## src/rtl/hd_lat_pkg.sv

```systemverilog
// rtl/hd_lat_pkg.sv - shared state type, sim-env defaults and latency legality check for hd_latency_pipe
package hd_lat_pkg;

  localparam int HD_W       = 8;
  localparam int HD_MAX_LAT = 16;
  localparam int HD_DEF_LAT = 4;

  typedef enum logic {
    FILL = 1'b0,
    RUN  = 1'b1
  } hd_lat_state_e;

  // A latency is usable only if it selects at least one stage and fits in the pipe.
  function automatic logic lat_legal(input logic [31:0] l, input logic [31:0] max_lat);
    return (l != 32'd0) && (l <= max_lat);
  endfunction

endpackage

```

## src/rtl/hd_lat_ctrl.sv

```systemverilog
// rtl/hd_lat_ctrl.sv - fill FSM, latency register, error flag and flush/change detection for hd_latency_pipe
module hd_lat_ctrl
  import hd_lat_pkg::*;
#(
  parameter int MAX_LAT = HD_MAX_LAT,
  parameter int DEF_LAT = HD_DEF_LAT,
  parameter int LAT_W   = $clog2(MAX_LAT + 1)
) (
  input  logic             clk,
  input  logic             rst,
  input  logic             en_i,
  input  logic             flush_i,
  input  logic [LAT_W-1:0] lat_i,
  output logic [LAT_W-1:0] lat_q_o,
  output logic             clr_vld_o,
  output logic             busy_o,
  output logic             lat_err_o
);

  localparam logic [LAT_W-1:0] CNT_MAX = LAT_W'(MAX_LAT);

  hd_lat_state_e    state_q, state_d;
  logic [LAT_W-1:0] cnt_q, cnt_d;
  logic [LAT_W-1:0] lat_q, lat_d;
  logic             lat_err_q;
  logic             lat_ok;
  logic             lat_chg;

  // Illegal requests are flagged but never adopted; a legal new value restarts the pipe.
  assign lat_ok    = lat_legal(32'(lat_i), 32'(MAX_LAT));
  assign lat_chg   = lat_ok && (lat_i != lat_q);
  assign clr_vld_o = flush_i || lat_chg;

  assign lat_q_o   = lat_q;
  assign busy_o    = (state_q == FILL);
  assign lat_err_o = lat_err_q;

  // Next-state: clear wins, otherwise count enabled edges while filling.
  always_comb begin
    state_d = state_q;
    cnt_d   = cnt_q;
    lat_d   = lat_q;
    if (lat_chg) lat_d = lat_i;
    if (clr_vld_o) begin
      state_d = FILL;
      cnt_d   = '0;
    end else if (en_i && (state_q == FILL)) begin
      cnt_d = (cnt_q == CNT_MAX) ? cnt_q : cnt_q + 1'b1;
      if (cnt_d >= lat_q - 1'b1) state_d = RUN;
    end
  end

  // State, counter, latency and error registers.
  always_ff @(posedge clk or negedge rst) begin
    if (!rst) begin
      state_q   <= FILL;
      cnt_q     <= '0;
      lat_q     <= LAT_W'(DEF_LAT);
      lat_err_q <= 1'b0;
    end else begin
      state_q   <= state_d;
      cnt_q     <= cnt_d;
      lat_q     <= lat_d;
      lat_err_q <= !lat_ok;
    end
  end

endmodule

```

## src/rtl/hd_latency_pipe.sv

```systemverilog
// rtl/hd_latency_pipe.sv - programmable latency matcher; HD_LAT_OCC_EN adds the occ occupancy port
module hd_latency_pipe
  import hd_lat_pkg::*;
#(
  parameter int W       = HD_W,
  parameter int MAX_LAT = HD_MAX_LAT,
  parameter int DEF_LAT = HD_DEF_LAT,
  parameter int LAT_W   = $clog2(MAX_LAT + 1)
) (
  input  logic             clk,
  input  logic             rst,
  input  logic             en,
  input  logic             flush,
  input  logic [LAT_W-1:0] lat,
  input  logic [W-1:0]     din,
  input  logic             dvld,
  output logic [W-1:0]     qout,
  output logic             qvld,
  output logic             busy,
  output logic             lat_err
`ifdef HD_LAT_OCC_EN
  ,
  output logic [LAT_W-1:0] occ
`endif
);

  logic [W-1:0]       dat_q [MAX_LAT];
  logic [MAX_LAT-1:0] vld_q;
  logic [LAT_W-1:0]   lat_q;
  logic [LAT_W-1:0]   lat_m1;
  logic               clr_vld;
  logic [W-1:0]       tap_dat;
  logic               tap_vld;

  hd_lat_ctrl #(
    .MAX_LAT (MAX_LAT),
    .DEF_LAT (DEF_LAT),
    .LAT_W   (LAT_W)
  ) u_ctrl (
    .clk       (clk),
    .rst       (rst),
    .en_i      (en),
    .flush_i   (flush),
    .lat_i     (lat),
    .lat_q_o   (lat_q),
    .clr_vld_o (clr_vld),
    .busy_o    (busy),
    .lat_err_o (lat_err)
  );

  assign lat_m1 = lat_q - 1'b1;

  // Shift register; a clear drops every valid bit and also discards this edge's input.
  always_ff @(posedge clk or negedge rst) begin
    if (!rst) begin
      for (int i = 0; i < MAX_LAT; i++) dat_q[i] <= '0;
      vld_q <= '0;
    end else if (clr_vld) begin
      vld_q <= '0;
    end else if (en) begin
      dat_q[0] <= din;
      vld_q[0] <= dvld;
      for (int i = 1; i < MAX_LAT; i++) begin
        dat_q[i] <= dat_q[i-1];
        vld_q[i] <= vld_q[i-1];
      end
    end
  end

  // Output tap sits lat_q-1 stages behind the write point.
  always_comb begin
    tap_dat = '0;
    tap_vld = 1'b0;
    for (int i = 0; i < MAX_LAT; i++) begin
      if (LAT_W'(i) == lat_m1) begin
        tap_dat = dat_q[i];
        tap_vld = vld_q[i];
      end
    end
  end

  assign qout = tap_dat;
  assign qvld = tap_vld;

`ifdef HD_LAT_OCC_EN
  logic [LAT_W-1:0] occ_q;

  // Valid samples inside the effective stages: in at stage 0, out past the tap.
  always_ff @(posedge clk or negedge rst) begin
    if (!rst) begin
      occ_q <= '0;
    end else if (clr_vld) begin
      occ_q <= '0;
    end else if (en) begin
      occ_q <= occ_q + LAT_W'(dvld) - LAT_W'(tap_vld);
    end
  end

  assign occ = occ_q;
`endif

endmodule

```

## config.mk

```make
export PLATFORM = ihp-sg13g2
export DESIGN_NAME = hd_latency_pipe
export DESIGN_NICKNAME = d
export VERILOG_FILES = /design/src/rtl/hd_lat_pkg.sv /design/src/rtl/hd_lat_ctrl.sv /design/src/rtl/hd_latency_pipe.sv
export SDC_FILE = /design/constraint.sdc
export NUM_CORES = 1
export LEC_CHECK = 0
export ABC_AREA = 1
export BUFFER_PORTS_ARGS = -buffer_cell sg13g2_buf_2
export CAP_MARGIN = 20
export CORE_AREA = 22 22 273 151
export CTS_BUF_LIST = sg13g2_buf_8
export CTS_CLUSTER_DIAMETER = 40
export DETAILED_ROUTE_END_ITERATION = 10
export DIE_AREA = 0 0 295 173
export PLACE_DENSITY = 0.65
export SETUP_SLACK_MARGIN = 0.05
export SLEW_MARGIN = 20
export SYNTH_ARGS = -nofsm -noshare
export SYNTH_HDL_FRONTEND = slang
export SYNTH_SLANG_ARGS = --single-unit
```

## constraint.sdc

```tcl
create_clock -name clk -period 1.3 [get_ports clk]
set_clock_uncertainty 0.15 [all_clocks]
set_input_delay 0.065 -clock clk [delete_from_list [all_inputs] [get_ports clk]]
set_output_delay 0.065 -clock clk [all_outputs]
set_load 0.05 [all_outputs]
```

## ihp-sg13g2_excerpts/config.mk

```make
# From ihp-sg13g2/config.mk (excerpt)
# A value set with ?= is a default, which the design's own settings replace.
export DONT_USE_CELLS += \
sg13g2_lgcp_1 \
sg13g2_sighold \
sg13g2_slgcp_1 \
sg13g2_dfrbp_2
export MIN_ROUTING_LAYER    ?= Metal2
export MAX_ROUTING_LAYER    ?= Metal5
```

## ihp-sg13g2_excerpts/tech.lef

```lef
# From ihp-sg13g2/lef/sg13g2_tech.lef (excerpt)
LAYER Metal1
  TYPE ROUTING ;
  DIRECTION HORIZONTAL ;
  PITCH 0.42 ;
  WIDTH 0.16 ;
END Metal1
LAYER Metal2
  TYPE ROUTING ;
  DIRECTION VERTICAL ;
  PITCH 0.48 ;
  WIDTH 0.20 ;
END Metal2
LAYER Metal3
  TYPE ROUTING ;
  DIRECTION HORIZONTAL ;
  PITCH 0.42 ;
  WIDTH 0.20 ;
END Metal3
LAYER Metal4
  TYPE ROUTING ;
  DIRECTION VERTICAL ;
  PITCH 0.48 ;
  WIDTH 0.20 ;
END Metal4
LAYER Metal5
  TYPE ROUTING ;
  DIRECTION HORIZONTAL ;
  PITCH 0.42 ;
  WIDTH 0.20 ;
END Metal5
# From ihp-sg13g2/lef/sg13g2_stdcell.lef (excerpt)
SITE CoreSite
  CLASS CORE ;
  SIZE 0.48 BY 3.78 ;
END CoreSite
```

## ihp-sg13g2_excerpts/setRC.tcl

```tcl
# From ihp-sg13g2/setRC.tcl (excerpt)
# Resistance in kohm and capacitance in pF, per um of wire. Final timing uses extracted values instead.
set_layer_rc -layer Metal2 -resistance 2.53519E-03 -capacitance 1.69121E-04
set_layer_rc -layer Metal3 -resistance 1.54329E-03 -capacitance 1.82832E-04
set_layer_rc -layer Metal4 -resistance 6.31424E-04 -capacitance 1.66454E-04
set_layer_rc -layer Metal5 -resistance 6.84051E-04 -capacitance 8.57431E-05
set_wire_rc -signal -resistance 2.07259E-03 -capacitance 1.73072E-04
set_wire_rc -clock -resistance 2.48603E-03 -capacitance 1.44812E-04
```

## ihp-sg13g2_excerpts/cells.lib

```liberty
/* Parts of the Liberty data used for synthesis and timing (excerpt, values as in the source).
   Cells: for some kinds of gate, the type with the most total area after synthesis of run 1. It
   also covers part of the worst setup path after synthesis of run 1. Delay tables are given for
   some arcs of that path, cut to the rows and columns near its slews and loads. Further tables are
   examples, with their first few index points only. Other cells, attributes and tables are omitted.
   */
/* ihp-sg13g2/lib/sg13g2_stdcell_typ_1p20V_25C.lib */
library (sg13g2_stdcell_typ_1p20V_25C) {
  delay_model : table_lookup;
  capacitive_load_unit (1,pf);
  leakage_power_unit : "1pW";
  time_unit : "1ns";
  voltage_unit : "1V";
  nom_temperature : 25;
  nom_voltage : 1.2;
  operating_conditions (sg13g2_stdcell_typ_1p20V_25C) {
    process : 1;
    temperature : 25;
    voltage : 1.2;
  }
  lu_table_template (TIMING_DELAY_7x7ds1) {
    variable_1 : input_net_transition;
    variable_2 : total_output_net_capacitance;
  }
  power_lut_template (passive_POWER_7x1ds1) {
    variable_1 : input_transition_time;
  }
  cell (sg13g2_a21oi_1) {
    area : 9.072;
    cell_leakage_power : 114.477;
    pin (Y) {
      direction : "output";
      function : "!((A1*A2)+B1)";
    }
    pin (A1) {
      direction : "input";
      capacitance : 0.00301392;
    }
    pin (A2) {
      direction : "input";
      capacitance : 0.00304949;
    }
    pin (B1) {
      direction : "input";
      capacitance : 0.00287829;
    }
  }
  cell (sg13g2_buf_8) {
    area : 23.5872;
    pin (X) {
      direction : "output";
      function : "A";
      timing () {
        related_pin : "A";
        timing_sense : positive_unate;
        timing_type : combinational;
        cell_fall (TIMING_DELAY_7x7ds1) {
          index_1 ("0.0186, 0.0966");
          index_2 ("0.001, 0.1872");
          values ( \
            "0.0630408, 0.128584", \
            "0.100198, 0.166951" \
          );
        }
      }
    }
    pin (A) {
      direction : "input";
      capacitance : 0.00856578;
    }
  }
  cell (sg13g2_dfrbpq_1) {
    area : 48.9888;
    cell_leakage_power : 510.516;
    pin (Q) {
      direction : "output";
      function : "IQ";
      timing () {
        related_pin : "CLK";
        timing_sense : non_unate;
        timing_type : rising_edge;
        cell_fall (TIMING_DELAY_7x7ds1) {
          index_1 ("0.0186, 0.0966");
          index_2 ("0.001, 0.0234");
          values ( \
            "0.154285, 0.209118", \
            "0.191894, 0.246853" \
          );
        }
      }
    }
    pin (CLK) {
      direction : "input";
      capacitance : 0.00276968;
      internal_power () {
        rise_power (passive_POWER_7x1ds1) {
          index_1 ("0.0186, 0.0966");
          values ( \
            "0.0110468, 0.0106605" \
          );
        }
      }
    }
    pin (D) {
      direction : "input";
      capacitance : 0.00141962;
    }
    pin (RESET_B) {
      direction : "input";
      capacitance : 0.00508666;
    }
    ff (IQ,IQN) {
      clear : "RESET_B'";
      clocked_on : "CLK";
      next_state : "D";
    }
  }
  cell (sg13g2_nand2_1) {
    area : 7.2576;
    cell_leakage_power : 81.2456;
    pin (Y) {
      direction : "output";
      function : "!(A*B)";
    }
    pin (A) {
      direction : "input";
      capacitance : 0.00288593;
    }
    pin (B) {
      direction : "input";
      capacitance : 0.00297812;
    }
  }
  cell (sg13g2_nand3_1) {
    area : 9.072;
    pin (Y) {
      direction : "output";
      function : "!(A*B*C)";
      timing () {
        related_pin : "B";
        timing_sense : negative_unate;
        timing_type : combinational;
        cell_fall (TIMING_DELAY_7x7ds1) {
          index_1 ("0.0186, 0.0966, 0.174");
          index_2 ("0.039, 0.0648");
          values ( \
            "0.281644, 0.435409", \
            "0.316535, 0.470481", \
            "0.349713, 0.504202" \
          );
        }
      }
    }
    pin (A) {
      direction : "input";
      capacitance : 0.00287977;
    }
    pin (B) {
      direction : "input";
      capacitance : 0.00300949;
    }
    pin (C) {
      direction : "input";
      capacitance : 0.00297917;
    }
  }
  cell (sg13g2_nor2_1) {
    area : 7.2576;
    cell_leakage_power : 82.9235;
    pin (Y) {
      direction : "output";
      function : "!(A+B)";
    }
    pin (A) {
      direction : "input";
      capacitance : 0.00304068;
    }
    pin (B) {
      direction : "input";
      capacitance : 0.00291906;
    }
  }
  cell (sg13g2_nor2_2) {
    area : 10.8864;
    pin (Y) {
      direction : "output";
      function : "!(A+B)";
      timing () {
        related_pin : "A";
        timing_sense : negative_unate;
        timing_type : combinational;
        cell_rise (TIMING_DELAY_7x7ds1) {
          index_1 ("0.0186, 0.0966");
          index_2 ("0.001, 0.0234, 0.039");
          values ( \
            "0.0393946, 0.106203, 0.15156", \
            "0.0627281, 0.136898, 0.183051" \
          );
        }
      }
    }
    pin (A) {
      direction : "input";
      capacitance : 0.00580332;
    }
    pin (B) {
      direction : "input";
      capacitance : 0.00560432;
    }
  }
  cell (sg13g2_nor2b_1) {
    area : 9.072;
    pin (Y) {
      direction : "output";
      function : "!(A+!B_N)";
      timing () {
        related_pin : "A";
        timing_sense : negative_unate;
        timing_type : combinational;
        cell_rise (TIMING_DELAY_7x7ds1) {
          index_1 ("0.0186, 0.0966, 0.174");
          index_2 ("0.001, 0.0234");
          values ( \
            "0.035322, 0.168088", \
            "0.0582541, 0.20336", \
            "0.0706163, 0.236802" \
          );
        }
      }
    }
    pin (A) {
      direction : "input";
      capacitance : 0.00292348;
    }
    pin (B_N) {
      direction : "input";
      capacitance : 0.00226593;
    }
  }
  cell (sg13g2_o21ai_1) {
    area : 9.072;
    cell_leakage_power : 126.64;
    pin (Y) {
      direction : "output";
      function : "!((A1+A2)*B1)";
    }
    pin (A1) {
      direction : "input";
      capacitance : 0.00337155;
    }
    pin (A2) {
      direction : "input";
      capacitance : 0.0033406;
    }
    pin (B1) {
      direction : "input";
      capacitance : 0.00320963;
    }
  }
  cell (sg13g2_xnor2_1) {
    area : 14.5152;
    pin (Y) {
      direction : "output";
      function : "!(A^B)";
      timing () {
        related_pin : "B";
        timing_sense : non_unate;
        timing_type : combinational;
        cell_rise (TIMING_DELAY_7x7ds1) {
          index_1 ("0.0966, 0.174, 0.3294");
          index_2 ("0.0234, 0.039, 0.0648");
          values ( \
            "0.216223, 0.306536, 0.455278", \
            "0.250497, 0.341779, 0.490536", \
            "0.310498, 0.410206, 0.56315" \
          );
        }
      }
    }
    pin (A) {
      direction : "input";
      capacitance : 0.00562179;
    }
    pin (B) {
      direction : "input";
      capacitance : 0.00508831;
    }
  }
}
```

# Word level (Yosys, flattened, before mapping)
# Cells that the tools add are included.
# totals
romBits	0
inputBits	18
out_inout_bits	11
latchBits	0
ramBits	0
elab_cells	96
n_memories	0
reg_bits	156
# classes
n_div	0
mux	40
bitwise_logic	2
addsub	2
reduce_logical	12
multipliers	0
shifts	0
n_eq_ne	17
order_cmp	2
# op_table
op	count
8-bit 2-to-1 mux	16
4-bit by 5-bit equality test with 1-bit output, first input constant	8
16-bit 2-to-1 mux	2
3-bit by 5-bit equality test with 1-bit output, first input constant	4
1-bit 2-to-1 mux	19
5-bit 2-to-1 mux	3
2-bit by 5-bit equality test with 1-bit output, first input constant	2
2-bit nonzero test	3
5-bit by 1-bit adder with 5-bit output, second input constant	1
1-bit by 5-bit equality test with 1-bit output, first input constant	1
5-bit equality test, second input constant	1
5-bit >= comparator	1
5-bit <= comparator, second input constant	1
5-bit zero test	1
5-bit != test	1
5-bit nonzero test	1
5-bit by 1-bit subtractor with 5-bit output, second input constant	1
2-bit AND reduction	2
1-bit logical AND	3
1-bit NOT	2
1-bit zero test	1
1-bit logical OR	1

# Logic depth before layout (Yosys ltp)
# Gate-level depths: netlist of run 1.
# logic_depth
word_depth	18
mapped_depth	13
ltp_nobuf	11

# Hierarchy
# Synthesis of run 1 repeated with hierarchy kept, for this count alone.
# unflattened
cells_unflattened	969
area_unflattened_um2	14315.6
# by_module_without_submodules
module	instances	seq_area_each_um2	cells_per_inst	area_per_inst_um2
hd_latency_pipe	1	7054.4	867	12927.6
hd_lat_ctrl	1	587.9	102	1388.0

# Worst setup path after synthesis of run 1
# OpenSTA, ideal clock, no wires.
# synth_timing
kind	reg2out
startpoint	register u_ctrl.lat_q[0] (netlist: u_ctrl.lat_q_o[0])
endpoint	output port qout[4]
arrival_ps	1433
required_ps	1085
path_buffers	1
path_stages_with_launch	10
setup_slack_ps	-348
path_cell_list	dfrbpq_1 -> buf_8 -> nor2_2 -> xnor2_1 -> nor2_2 -> nor2b_2 -> nand2_1 -> nand2_1 -> nor2b_1 -> nand3_1
# synth_via
elab_chain_len	18
word_cells_on_any_way	33
cone_classes	1 x add/sub; 15 x eq/ne; 16 x mux; 1 x reduce/logical
# synth_lines
item	line	source
start: declaration	hd_lat_ctrl.sv:24	logic [LAT_W-1:0] lat_q, lat_d;
start signal: assignment	hd_lat_ctrl.sv:58	lat_q <= LAT_W'(DEF_LAT);
start signal: assignment	hd_lat_ctrl.sv:63	lat_q <= lat_d;
5-bit by 1-bit subtractor with 5-bit output *	hd_latency_pipe.sv:51	assign lat_m1 = lat_q - 1'b1;
5-bit zero test	hd_latency_pipe.sv:75	if (LAT_W'(i) == lat_m1) begin
8-bit 2-to-1 mux (15 in a row)	hd_latency_pipe.sv:75	
8-bit 2-to-1 mux *	hd_latency_pipe.sv:75	
end: declaration	hd_latency_pipe.sv:17	output logic [W-1:0] qout,
# Every way passes the cells marked *; elsewhere a longest branch is shown, timed or not.

# Final worst setup path of run 1
# layout_timing
startpoint	register u_ctrl.lat_q[1] (netlist: u_ctrl.lat_q_o[1])
endpoint	output port qout[0]
# The elaborated chain is that of the path after synthesis.

# Cells and area after synthesis of run 1, for the excerpt's cell types
# synth_cell_usage
cell_type	count	total_area_um2
dfrbpq_1	156	7642.3
nand2_1	209	1516.8
nor2_1	136	987.0
o21ai_1	87	789.3
a21oi_1	69	626.0
nand3_1	59	535.2
nor2b_1	15	136.1
xnor2_1	8	116.1
buf_8	4	94.3
nor2_2	7	76.2
types not in the excerpt (16)	184	1460.3
total	934	13979.6

# Worst setup path after synthesis of run 1, arc by arc
# OpenSTA, ideal clock, no wires.
# synth_path_start
kind	reg2out
launch_clk_at_ns	0.0000
# synth_path_arcs
cell_type	arc	edge_in_out	input_transition_ns	fanout	load_pF	cell_delay_ns	t_out_ns
dfrbpq_1	CLK to Q	rise to fall	0.0000	1	0.0084	0.1635	0.1635
buf_8	A to X	fall to fall	0.0358	6	0.0203	0.0780	0.2415
nor2_2	A to Y	fall to rise	0.0238	9	0.0312	0.1310	0.3725
xnor2_1	B to Y	rise to rise	0.1473	7	0.0316	0.2866	0.6591
nor2_2	A to Y	rise to fall	0.2916	8	0.0227	0.1482	0.8074
nor2b_2	B_N to Y	fall to fall	0.1027	7	0.0201	0.1342	0.9416
nand2_1	A to Y	fall to rise	0.0512	1	0.0029	0.0378	0.9794
nand2_1	A to Y	rise to fall	0.0290	1	0.0028	0.0412	1.0205
nor2b_1	A to Y	fall to rise	0.0321	1	0.0031	0.0520	1.0725
nand3_1	B to Y	rise to fall	0.0473	1	0.0500	0.3601	1.4326
# synth_capture
arrival_ns	1.4326
required_ns	1.0850
setup_slack_ns	-0.3476

==> flow_metrics.py, run 1 <==
metrics = {
    "outcome": {
        "status": "finished, violations left",
        "violations": "fanout limit, setup timing",
    },
    "place": {
        "io_buffer_count": 28,
        "gp_congestion": 0.468,
        "hpwlAfterDp_um": 23000,
    },
    "setup_path": {
        "cp-startpoint": "u_ctrl.lat_q_o[1]",
        "critPathArrivalTime_ns": 1.67,
        "cp-endpoint": "qout[0]",
        "cp_cell_sequence": "nor2_2 -> buf_2 -> nand4_1 -> buf_1 -> nand2_2 -> nand2_2 -> buf_1 -> nor2b_2 -> nand2_1 -> nand3_1 -> nor2b_1 -> nand2_2 -> buf_8",
        "slowest_delay_ns": 0.19,
        "slowest_stage": "dfrbpq_2",
        "critPathRequiredTime_ns": 1.09,
        "timing.rr.start": "u_ctrl.lat_q_o[0]",
        "r2r_cells": 14,
        "crit_path_frequent_cell": "nand2_2",
        "crit_path_start_kind": "flop",
        "r2r_setup_slack_ns": -0.29,
        "endpoint_kind": "output port",
        "worstSetupPathType": "flop to output port",
        "r2r-end": "dat_q[14]",
        "crit_fanout": 4,
    },
    "routing": {
        "drt-pass1-iter-count": 4,
        "avgViaCountPerCell": 5.94,
        "ant_nets": 0,
        "drc": 0,
        "wl_um": 34000,
        "detail_route.wl_per_cell_um": 27.5,
        "vias": 7331,
        "drt_iter0_drc": 393,
    },
    "finish": {
        "drive_above_1_share": 0.371,
        "nFillCells": 1402,
        "antennaDiodeCount": 0,
        "nets": 1251,
        "syn_to_final_growth_pct": 47.7,
    },
    "floorplanning": {
        "fp.dieW_um": 295,
        "core_mm2": 0.0313,
        "die_area_mm2": 0.0510,
        "num_tap_cells": 0,
        "ioPinCount": 29,
        "rows": 33,
        "fp.dieH_um": 173,
        "initial_core_util": 0.447,
    },
    "global_route": {
        "grt_max_degree": 17,
        "grt_usage": 0.0882,
        "antenna_found_initial": 0,
        "overflow": 0,
        "grt_pass1_wl_um": 53000,
        "grt_pass1_vias": 7571,
    },
    "clocking": {
        "cts_sinks": 156,
        "cts.clk_slew.worst_paths_ns": 0.03,
        "tritoncts": "built",
        "cts_root_buf": "buf_8",
        "cts_buffers": 49,
        "clk_latency_ns": 0.30,
        "cts_buffer_depth": 3,
        "htreeDepth": 5,
    },
    "sta": {
        "tightest_slew_ns": 0.261,
        "max-slew-margin-rel": 0.896,
        "drv_fanout": 1,
        "fin_setup_tns_ns": -36.91,
        "final-setup-viol-count": 159,
        "hold_viol": 0,
        "fin_crit_sh": 1.45,
        "period_needed_ns": 1.89,
        "rsz0062_at_grt": "yes",
        "worst_slack_ns": -0.588,
        "fmax_mhz": 530,
        "slew_violations": 0,
    },
    "logic_synthesis": {
        "yosys.cell_count.top_type": "nand2_1",
        "synth.largest_area_cell": "dfrbpq_1",
        "yosysTopAreaCellShare": 0.547,
        "synth.avg_cell_area_um2": 15.0,
        "synth_seq_cells": 156,
        "seq_area_frac_synth": 0.547,
        "synth_area_leaders": "dfrbpq_1 (55%), nand2_1 (11%), nor2_1 (7.1%)",
        "synth_flop_cell": "dfrbpq_1",
        "syn_area_mm2": 0.0140,
        "syn_inst": 934,
        "netlist_top_cells_count": "nand2_1 (209), dfrbpq_1 (156), nor2_1 (136)",
        "yosys_warnings": 1,
        "synth_nets": 952,
        "synth.distinct_cells": 26,
    },
    "flow_run": {
        "drv_cap": 0,
    },
    "power": {
        "power_density_mw_per_mm2": 788,
        "p_leak_nw": 892,
        "report.power.total_mw": 16.3,
        "ir_drop_v": 0.0193,
    },
    "min_path": {
        "hold_class": "input port to flop",
    },
}
## through the flow
| step | area, um^2 | setup slack [ns] | hold slack (ns) | std cells | utilization |
|---|---|---|---|---|---|
| 3_3_place_gp | 16600 | -0.324 | 0.0772 | 1118 | 0.531 |
| 5_1_grt | 20600 | -0.723 | 0.0172 | 1235 | 0.660 |
| 6_report | 20600 | -0.588 | 0.0305 | 1235 | 0.660 |
| 3_5_place_dp | 16600 | -0.308 | 0.0857 | 1119 | 0.531 |
| 4_1_cts | 20400 | -0.516 | 0.00857 | 1224 | 0.654 |
| 2_1_floorplan | 15300 | -0.319 | -0.00353 | 934 | - |
## power breakdown
part,switching [mW],internal (mW)
Sequential,0.641,8.05
Combinational,1.76,1.50
Clock,1.54,2.77
## critical path: cells and delay by family, from the launching register on
family | cells | cell delay (ns)
AND/OR/NAND/NOR | 9 | 0.79
buffers and inverters | 4 | 0.40
flip-flops | 1 | 0.19
## repair_timing
item / in CTS / in global routing
setup endpoints to repair: 159 / 178
pin swaps: 31 / 35
setup buffers: 36 / 13
hold buffers: 18 / 0
endpoints found under the hold margin: 38 / 0
resized for setup: 230 / 33
## placed cells by master (no fill, tap or decap), types with 7 or more instances in the layout
cell type	instances
a21oi_1	7
a21oi_2	63
a22oi_1	8
buf_1	117
buf_16	47
buf_2	51
buf_4	14
buf_8	96
dfrbpq_1	152
dlygate4sd3_1	18
inv_1	96
nand2_1	106
nand2_2	109
nand3_1	59
nand4_1	19
nor2_1	79
nor2_2	64
nor2b_1	13
o21ai_1	87
xnor2_1	8
## cell families after synthesis
group / after synthesis / synth area share
AOI/OAI and AO/OA: 165 / 0.108
and+or+nand+nor: 462 / 0.260
buffers and inverters: 141 / 0.0740
DFF: 156 / 0.547
xor gates and xnor gates: 10 / 0.0104
## sequential cells by signal, summed over array words and instances (netlist names)
signal / count
u_ctrl.cnt_q: 5
vld_q: 16
u_ctrl.lat_q_o: 5
dat_q: 128
u_ctrl.state_q: 1
u_ctrl.lat_err_o: 1
## layer usage
layer   track usage  vias up  wire (um)
Metal1            -     3747          -
Metal2        0.213     3395      17400
Metal3        0.145      178      15100
Metal4     0.000918       11       1300
Metal5            0        -        177
## how the worst min path moves through the flow
| stage | from | cells after the start | slack [ns] | to |
|---|---|---|---|---|
| after CTS | lat[1] | 5 | 0.009 | u_ctrl.lat_err_o |
| after global routing | lat[1] | 5 | 0.02 | u_ctrl.lat_err_o |
| after floorplan | lat[2] | 1 | -0.004 | u_ctrl.lat_q_o[2] |
| after detailed placement | din[0] | 3 | 0.09 | dat_q[120] |
| after global placement | din[7] | 3 | 0.08 | dat_q[127] |
| final | lat[1] | 5 | 0.03 | u_ctrl.lat_err_o |
## final cells by class
type,instances,area (um^2),area share
flip-flops and latches,156,7650,0.371
clock inverters,4,21.8,0.00105
inverters,95,523,0.0253
multi-input cells,637,6240,0.302
clock buffers,49,1160,0.0560
repair buffers,294,5050,0.245
Power figures use the tool's default switching activity.
==> run 2, diff against run 1 <==
--- a/config.mk
+++ b/config.mk
@@ -5,14 +5,13 @@
 export SDC_FILE = /design/constraint.sdc
 export NUM_CORES = 1
 export LEC_CHECK = 0
-export ABC_AREA = 1
 export BUFFER_PORTS_ARGS = -buffer_cell sg13g2_buf_2
 export CAP_MARGIN = 20
-export CORE_AREA = 22 22 273 151
+export CORE_AREA = 22 22 267 148
 export CTS_BUF_LIST = sg13g2_buf_8
 export CTS_CLUSTER_DIAMETER = 40
 export DETAILED_ROUTE_END_ITERATION = 10
-export DIE_AREA = 0 0 295 173
+export DIE_AREA = 0 0 289 170
 export PLACE_DENSITY = 0.65
 export SETUP_SLACK_MARGIN = 0.05
 export SLEW_MARGIN = 20
==> run 2 against run 1 <==
Effect of this change:
- setup slack better by 0.13 ns
- total power down 7.2%
- largest power group unchanged
- fmax increased by 7.7%
- the flow finishes with violations (hold timing, fanout limit, setup timing)
- combinational power fell by 34%
- synthesized cell count down 38%
==> flow_metrics.py, run 2 <==
metrics = {
    "global_route": {
        "grt_pass1_wl_um": 44500,
        "overflow": 0,
        "grt_usage": 0.0781,
        "antenna_found_initial": 0,
        "grt_max_degree": 17,
        "grt_pass1_vias": 6022,
    },
    "setup_path": {
        "cp_cell_sequence": "inv_1 -> or3_2 -> nor2_2 -> buf_8 -> a22oi_1 -> nand4_1 -> or2_2 -> buf_8",
        "critPathRequiredTime_ns": 1.09,
        "cpLargestDelayFamily": "simple AND/OR/NAND/NOR gates",
        "crit_fanout": 7,
        "crit_path_frequent_cell": "buf_8",
        "crit_path_start_kind": "flop",
        "slowest_delay_ns": 0.22,
        "slowest_stage": "nand4_1",
        "critPathArrivalTime_ns": 1.54,
        "crit_buf_inv": 3,
        "worstSetupPathType": "flop to output port",
        "endpoint_kind": "output port",
    },
    "sta": {
        "fin_setup_tns_ns": -43.60,
        "final-setup-viol-count": 148,
        "hold_viol": 4,
        "tightest_slew_ns": 0.260,
        "fin_crit_sh": 1.35,
        "drv_fanout": 1,
        "period_needed_ns": 1.75,
        "hold_slack_ns": -0.0723,
        "slew_violations": 0,
        "max-slew-margin-rel": 0.896,
        "rsz0062_at_grt": "yes",
        "fmax_mhz": 570,
        "worst_slack_ns": -0.454,
    },
    "finish": {
        "top_regs": "dat_q: 128 flops, vld_q: 16 flops",
        "regMostFlops": "dat_q",
        "mostFrequentLayoutCells": "dfrbpq_1 (152), mux2_1 (131), buf_8 (90), buf_1 (86), a22oi_1 (74)",
        "syn_to_final_growth_pct": 33.5,
        "final_common_cell": "dfrbpq_1",
        "largest_register_ffs": 128,
        "antennaDiodeCount": 0,
        "drive_above_1_share": 0.285,
        "nets": 844,
    },
    "logic_synthesis": {
        "netlist_top_cells_count": "dfrbpq_1 (156), mux2_1 (131), a22oi_1 (74)",
        "synth.distinct_cells": 28,
        "seq_area_frac_synth": 0.573,
        "synth_seq_cells": 156,
        "synth_flop_cell": "dfrbpq_1",
        "yosys.cell_count.top_type": "dfrbpq_1",
        "synth_area_leaders": "dfrbpq_1 (57%), mux2_1 (18%), a22oi_1 (6.0%)",
        "yosys_warnings": 1,
        "syn_inst": 580,
        "synth.avg_cell_area_um2": 23.0,
        "yosysTopAreaCellShare": 0.573,
        "syn_area_mm2": 0.0133,
        "synth_nets": 598,
        "synth.largest_area_cell": "dfrbpq_1",
    },
    "floorplanning": {
        "num_tap_cells": 0,
        "ioPinCount": 29,
        "fp.dieH_um": 170,
        "fp.dieW_um": 289,
        "die_area_mm2": 0.0491,
        "rows": 33,
        "initial_core_util": 0.437,
        "core_mm2": 0.0305,
    },
    "routing": {
        "ant_nets": 0,
        "wl_metal4_um": 819,
        "drt-pass1-iter-count": 4,
        "wl_um": 29400,
        "wl_metal3_um": 14600,
        "detail_route.wl_per_cell_um": 35.5,
        "drt_iter0_drc": 337,
        "wl_metal2_um": 13800,
        "avgViaCountPerCell": 6.75,
        "drc": 0,
        "vias": 5593,
    },
    "place": {
        "hpwlAfterDp_um": 20500,
        "gp_congestion": 0.483,
        "place_ws_ns": -0.297,
        "io_buffer_count": 28,
    },
    "outcome": {
        "status": "finished, violations left",
        "violations": "hold timing, fanout limit, setup timing",
    },
    "clocking": {
        "cts_root_buf": "buf_8",
        "cts_sinks": 156,
        "cts_buffers": 49,
        "clk_latency_ns": 0.30,
        "htreeDepth": 5,
        "cts_buffer_depth": 3,
        "cts.clk_slew.worst_paths_ns": 0.03,
        "tritoncts": "built",
    },
    "power": {
        "ir_drop_v": 0.00869,
        "p_leak_nw": 986,
        "power_density_mw_per_mm2": 848,
    },
    "min_path": {
        "hold_class": "input port to flop",
    },
    "flow_run": {
        "drv_cap": 0,
    },
}
==> run 2: final timing paths <==
path                                   startpoint  depth (start not counted)           endpoint  slack (ns)
worst max-delay path            u_ctrl.lat_q_o[1]                          8            qout[5]       -0.45
worst min-delay path                       lat[3]                          5  u_ctrl.lat_q_o[4]       -0.07
worst min register to register           dat_q[3]                          1           dat_q[3]        0.18
max in group asynchronous                     rst                          6          dat_q[28]        0.13
worst max register to register  u_ctrl.lat_q_o[4]                         10          dat_q[42]       -0.34
min in group asynchronous                     rst                          3           dat_q[5]        0.38
==> run 2: what timing repair did <==
action	4_1_cts	5_1_grt
pin swaps	64	45
gates resized for setup	113	37
setup endpoints to repair	159	162
hold buffers	17	1
setup buffers	30	12
endpoints found under the hold margin	20	14
cloned	0	0
==> run 2: report_power, final <==
group          switching [mW]  total (mW)  internal, mW
Clock                    1.50        4.27          2.76
Combinational           0.843        2.15          1.30
Sequential              0.667        8.68          8.01
Total                    3.01        15.1          12.1
==> run 2: kinds of logic (layout without fill, tap and decap cells) <==
family / count (synthesis) / in the layout / share of synthesized area
xor gates and xnor gates: 14 / 14 / 0.0152
and+or+nand+nor: 130 / 130 / 0.0872
DFF: 156 / 156 / 0.573
buffers and inverters: 42 / 290 / 0.0623
muxes: 131 / 131 / 0.178
AOI/OAI and AO/OA: 107 / 107 / 0.0838
==> run 2: layer usage <==
| layer | global-route usage | part of all wire |
|---|---|---|
| Metal2 | 0.173 | 0.47 |
| Metal3 | 0.142 | 0.50 |
| Metal4 | 0.000812 | 0.028 |
| Metal5 | 0 | 0.0039 |
==> run 2: tightest hold or removal path, cell delays in order <==
cell and delay (ns):
buf_2 0.06, nor4_2 0.05, buf_1 0.07, nand2_1 0.04
o21ai_1 0.05
==> run 2: final cells by class <==
type / count / area [um^2]
clock buffer: 49 / 1160
clock inverter: 4 / 21.8
fill: 1423 / 12700
inverter: 7 / 43.5
multi-input combinational: 382 / 5060
sequential: 156 / 7650
timing repair buffer: 230 / 3870
==> run 2: per-stage QoR <==
stage | instances | hold slack, ns | cell area, um^2 | utilization | power (mW)
finish | 828 | -0.0723 | 17800 | 0.583 | 15.1
global route | 828 | -0.0649 | 17800 | 0.583 | 15.5
CTS | 822 | -0.0950 | 17400 | 0.571 | 15.0
detailed placement | 723 | 0.0864 | 14600 | 0.478 | 10.4
global placement | 722 | 0.0837 | 14600 | 0.478 | 10.3
floorplan | 580 | -0.0129 | 13500 | - | 9.64
==> run 3, diff against run 2 <==
==> constraint.sdc (replaced) <==
create_clock -name clk -period 1.55 [get_ports clk]
set_clock_uncertainty 0.15 [all_clocks]
set_input_delay 0.0775 -clock clk [delete_from_list [all_inputs] [get_ports clk]]
set_output_delay 0.0775 -clock clk [all_outputs]
set_load 0.05 [all_outputs]
==> run 3 against run 2 <==
Effect of this change:
- largest cell class unchanged
- core utilization fell by 1.5 points
- total power decreased by 17%
- the flow finishes with violations (fanout limit, setup timing)
- count of clock-buffer cells in the layout stayed put
- highest routed layer unchanged
- die area did not move
- register-to-register slack improved by 0.19 ns
- clock power fell by 15%
- sequential cell count did not move
- final cell count fell by 2.2%
- routed wire length down 2.6%
- sequential power is 16% lower
- sequential share of layout area is 1.1 points higher
- non-clock buffer count fell by 18
- critical endpoint is now qout[2]
==> flow_metrics.py, run 3 (synthesis gave the netlist of run 2 again) <==
metrics = {
    "finish": {
        "largest_register_ffs": 128,
        "instances_no_fill": 810,
        "nFillCells": 1456,
        "regMostFlops": "dat_q",
        "fin_util": 0.568,
        "drive_above_1_share": 0.235,
        "mostFrequentLayoutCells": "dfrbpq_1 (152), mux2_1 (131), buf_8 (84), buf_1 (77), a22oi_1 (74)",
        "top_regs": "dat_q: 128 flops, vld_q: 16 flops",
        "nets": 826,
        "final_common_cell": "dfrbpq_1",
        "antennaDiodeCount": 0,
        "syn_to_final_growth_pct": 30.1,
    },
    "clocking": {
        "cts_buffers": 49,
        "cts_sinks": 156,
        "cts_buffer_depth": 3,
        "cts.clk_slew.worst_paths_ns": 0.03,
        "htreeDepth": 5,
        "clk_latency_ns": 0.30,
        "cts_root_buf": "buf_8",
        "tritoncts": "built",
    },
    "floorplanning": {
        "num_tap_cells": 0,
        "fp.dieH_um": 170,
        "fp.dieW_um": 289,
        "die_area_mm2": 0.0491,
        "core_mm2": 0.0305,
        "ioPinCount": 29,
        "rows": 33,
        "initial_core_util": 0.437,
    },
    "power": {
        "pwr-share-seq": 0.578,
        "power_density_mw_per_mm2": 724,
        "clock_power_share": 0.287,
        "switchingPower_mw": 2.51,
        "p_leak_nw": 1010,
        "power.internal_mw": 10.1,
        "p_sw_frac": 0.200,
        "ir_drop_v": 0.00622,
        "power_frac_comb": 0.135,
    },
    "routing": {
        "top_layer": "Metal5",
        "drt_iter0_drc": 293,
        "wl_um": 28600,
        "avgViaCountPerCell": 6.85,
        "vias": 5548,
        "wl_metal3_um": 14100,
        "drt-pass1-iter-count": 5,
        "wl_metal2_um": 13500,
        "drc": 0,
        "ant_nets": 0,
        "detail_route.wl_per_cell_um": 35.3,
        "wl_metal4_um": 957,
    },
    "outcome": {
        "status": "finished, violations left",
        "violations": "fanout limit, setup timing",
    },
    "global_route": {
        "grt_pass1_wl_um": 42400,
        "grt_pass1_vias": 5840,
        "grt_usage": 0.0749,
        "antenna_found_initial": 0,
        "overflow": 0,
        "grt_max_degree": 17,
    },
    "place": {
        "io_buffer_count": 28,
        "hpwlAfterDp_um": 19000,
        "dp.cells": 687,
        "gp_congestion": 0.473,
        "place_ws_ns": -0.00506,
    },
    "sta": {
        "fin_crit_sh": 1.17,
        "hold_viol": 0,
        "tightest_slew_ns": 0.265,
        "slew_violations": 0,
        "final-setup-viol-count": 138,
        "drv_fanout": 1,
        "fmax_mhz": 550,
        "rsz0062_at_grt": "yes",
        "period_needed_ns": 1.82,
        "worst_slack_ns": -0.267,
        "max-slew-margin-rel": 0.894,
    },
    "setup_path": {
        "cp_cell_sequence": "buf_8 -> inv_1 -> or3_1 -> nor2_1 -> buf_1 -> a22oi_1 -> nand4_1 -> or2_1 -> buf_8",
        "crit_fanout": 5,
        "endpoint_kind": "output port",
        "slowest_stage": "or3_1",
        "critPathRequiredTime_ns": 1.32,
        "cpLargestDelayFamily": "simple AND/OR/NAND/NOR gates",
        "crit_buf_inv": 4,
        "worstSetupPathType": "flop to output port",
        "slowest_delay_ns": 0.21,
        "crit_path_start_kind": "flop",
        "r2r_cells": 14,
        "crit_path_frequent_cell": "buf_8",
        "critPathArrivalTime_ns": 1.59,
        "crit_cells": 9,
    },
    "min_path": {
        "whs_path_depth": 4,
        "hold_class": "input port to flop",
    },
    "flow_run": {
        "drv_cap": 0,
    },
}
run 3: cell types whose count changed in the layout (fill, tap and decap cells not counted), moves of 2 or more:
cell | previous run | this run
dlygate4sd3_1 | 17 | 19
buf_16 | 33 | 29
buf_1 | 86 | 77
buf_2 | 49 | 40
buf_4 | 3 | 12
or2_1 | 5 | 13
or2_2 | 10 | 2
nor2_2 | 31 | 8
nor2_1 | 11 | 34
buf_8 | 90 | 84
run 3: worst paths after layout:
path | from | to | slack, ns
worst min-delay path | lat[4] | u_ctrl.lat_err_o | 0.05
worst min register to register | vld_q[15] | vld_q[15] | 0.17
worst max register to register | u_ctrl.lat_q_o[1] | u_ctrl.state_q | -0.15
max in group asynchronous | rst | dat_q[3] | 0.30
worst max-delay path | u_ctrl.lat_q_o[1] | qout[2] | -0.27
min in group asynchronous | rst | dat_q[69] | 0.25
run 3: final cells by class:
class | count | area, um^2 | area share
sequential | 156 | 7650 | 0.441
timing repair buffer | 212 | 3550 | 0.204
inverter | 7 | 39.9 | 0.00230
multi-input combinational | 382 | 4940 | 0.285
clock buffer | 49 | 1160 | 0.0666
clock inverter | 4 | 21.8 | 0.00125
run 3: metrics by stage:
| stage | hold slack, ns | total power, mW | instance area, um^2 | TNS [ns] |
|---|---|---|---|---|
| floorplan | -0.000285 | 8.04 | 13300 | 0 |
| global placement | 0.0926 | 8.53 | 14100 | 0 |
| detailed placement | 0.101 | 8.60 | 14100 | -0.0145 |
| CTS | 0.0130 | 12.4 | 16600 | -2.00 |
| global route | 0.0728 | 12.9 | 17400 | -25.47 |
| finish | 0.0505 | 12.6 | 17400 | -16.85 |
run 3: worst min-delay path, delay by kind of cell:
kind / cells / cell delay (ns)
xor+xnor: 1 / 0.08
buf+inv: 3 / 0.27
run 3: what timing repair did:
action                                  CTS  global route
gates resized for setup                  87            62
endpoints found under the hold margin    19             5
pin swaps                                37            30
setup buffers                            40            18
endpoints found under the setup margin  120           145
hold buffers                             18             1
gates cloned                              0             0
run 3: routing by layer:
layer,up-vias,GRT usage
Metal2,2659,0.163
Metal3,174,0.137
Metal4,2,0.00235
Metal5,-,0
Metal1,2713,-
run 3: power groups by stage:
stage / clock network, mW / registers, mW / logic [mW]
3_3_place_gp: 0 / 7.26 / 1.28
4_1_cts: 3.59 / 7.25 / 1.57
3_5_place_dp: 0 / 7.28 / 1.31
6_report: 3.61 / 7.27 / 1.69
5_1_grt: 3.79 / 7.34 / 1.79
2_1_floorplan: 0 / 7.05 / 0.987
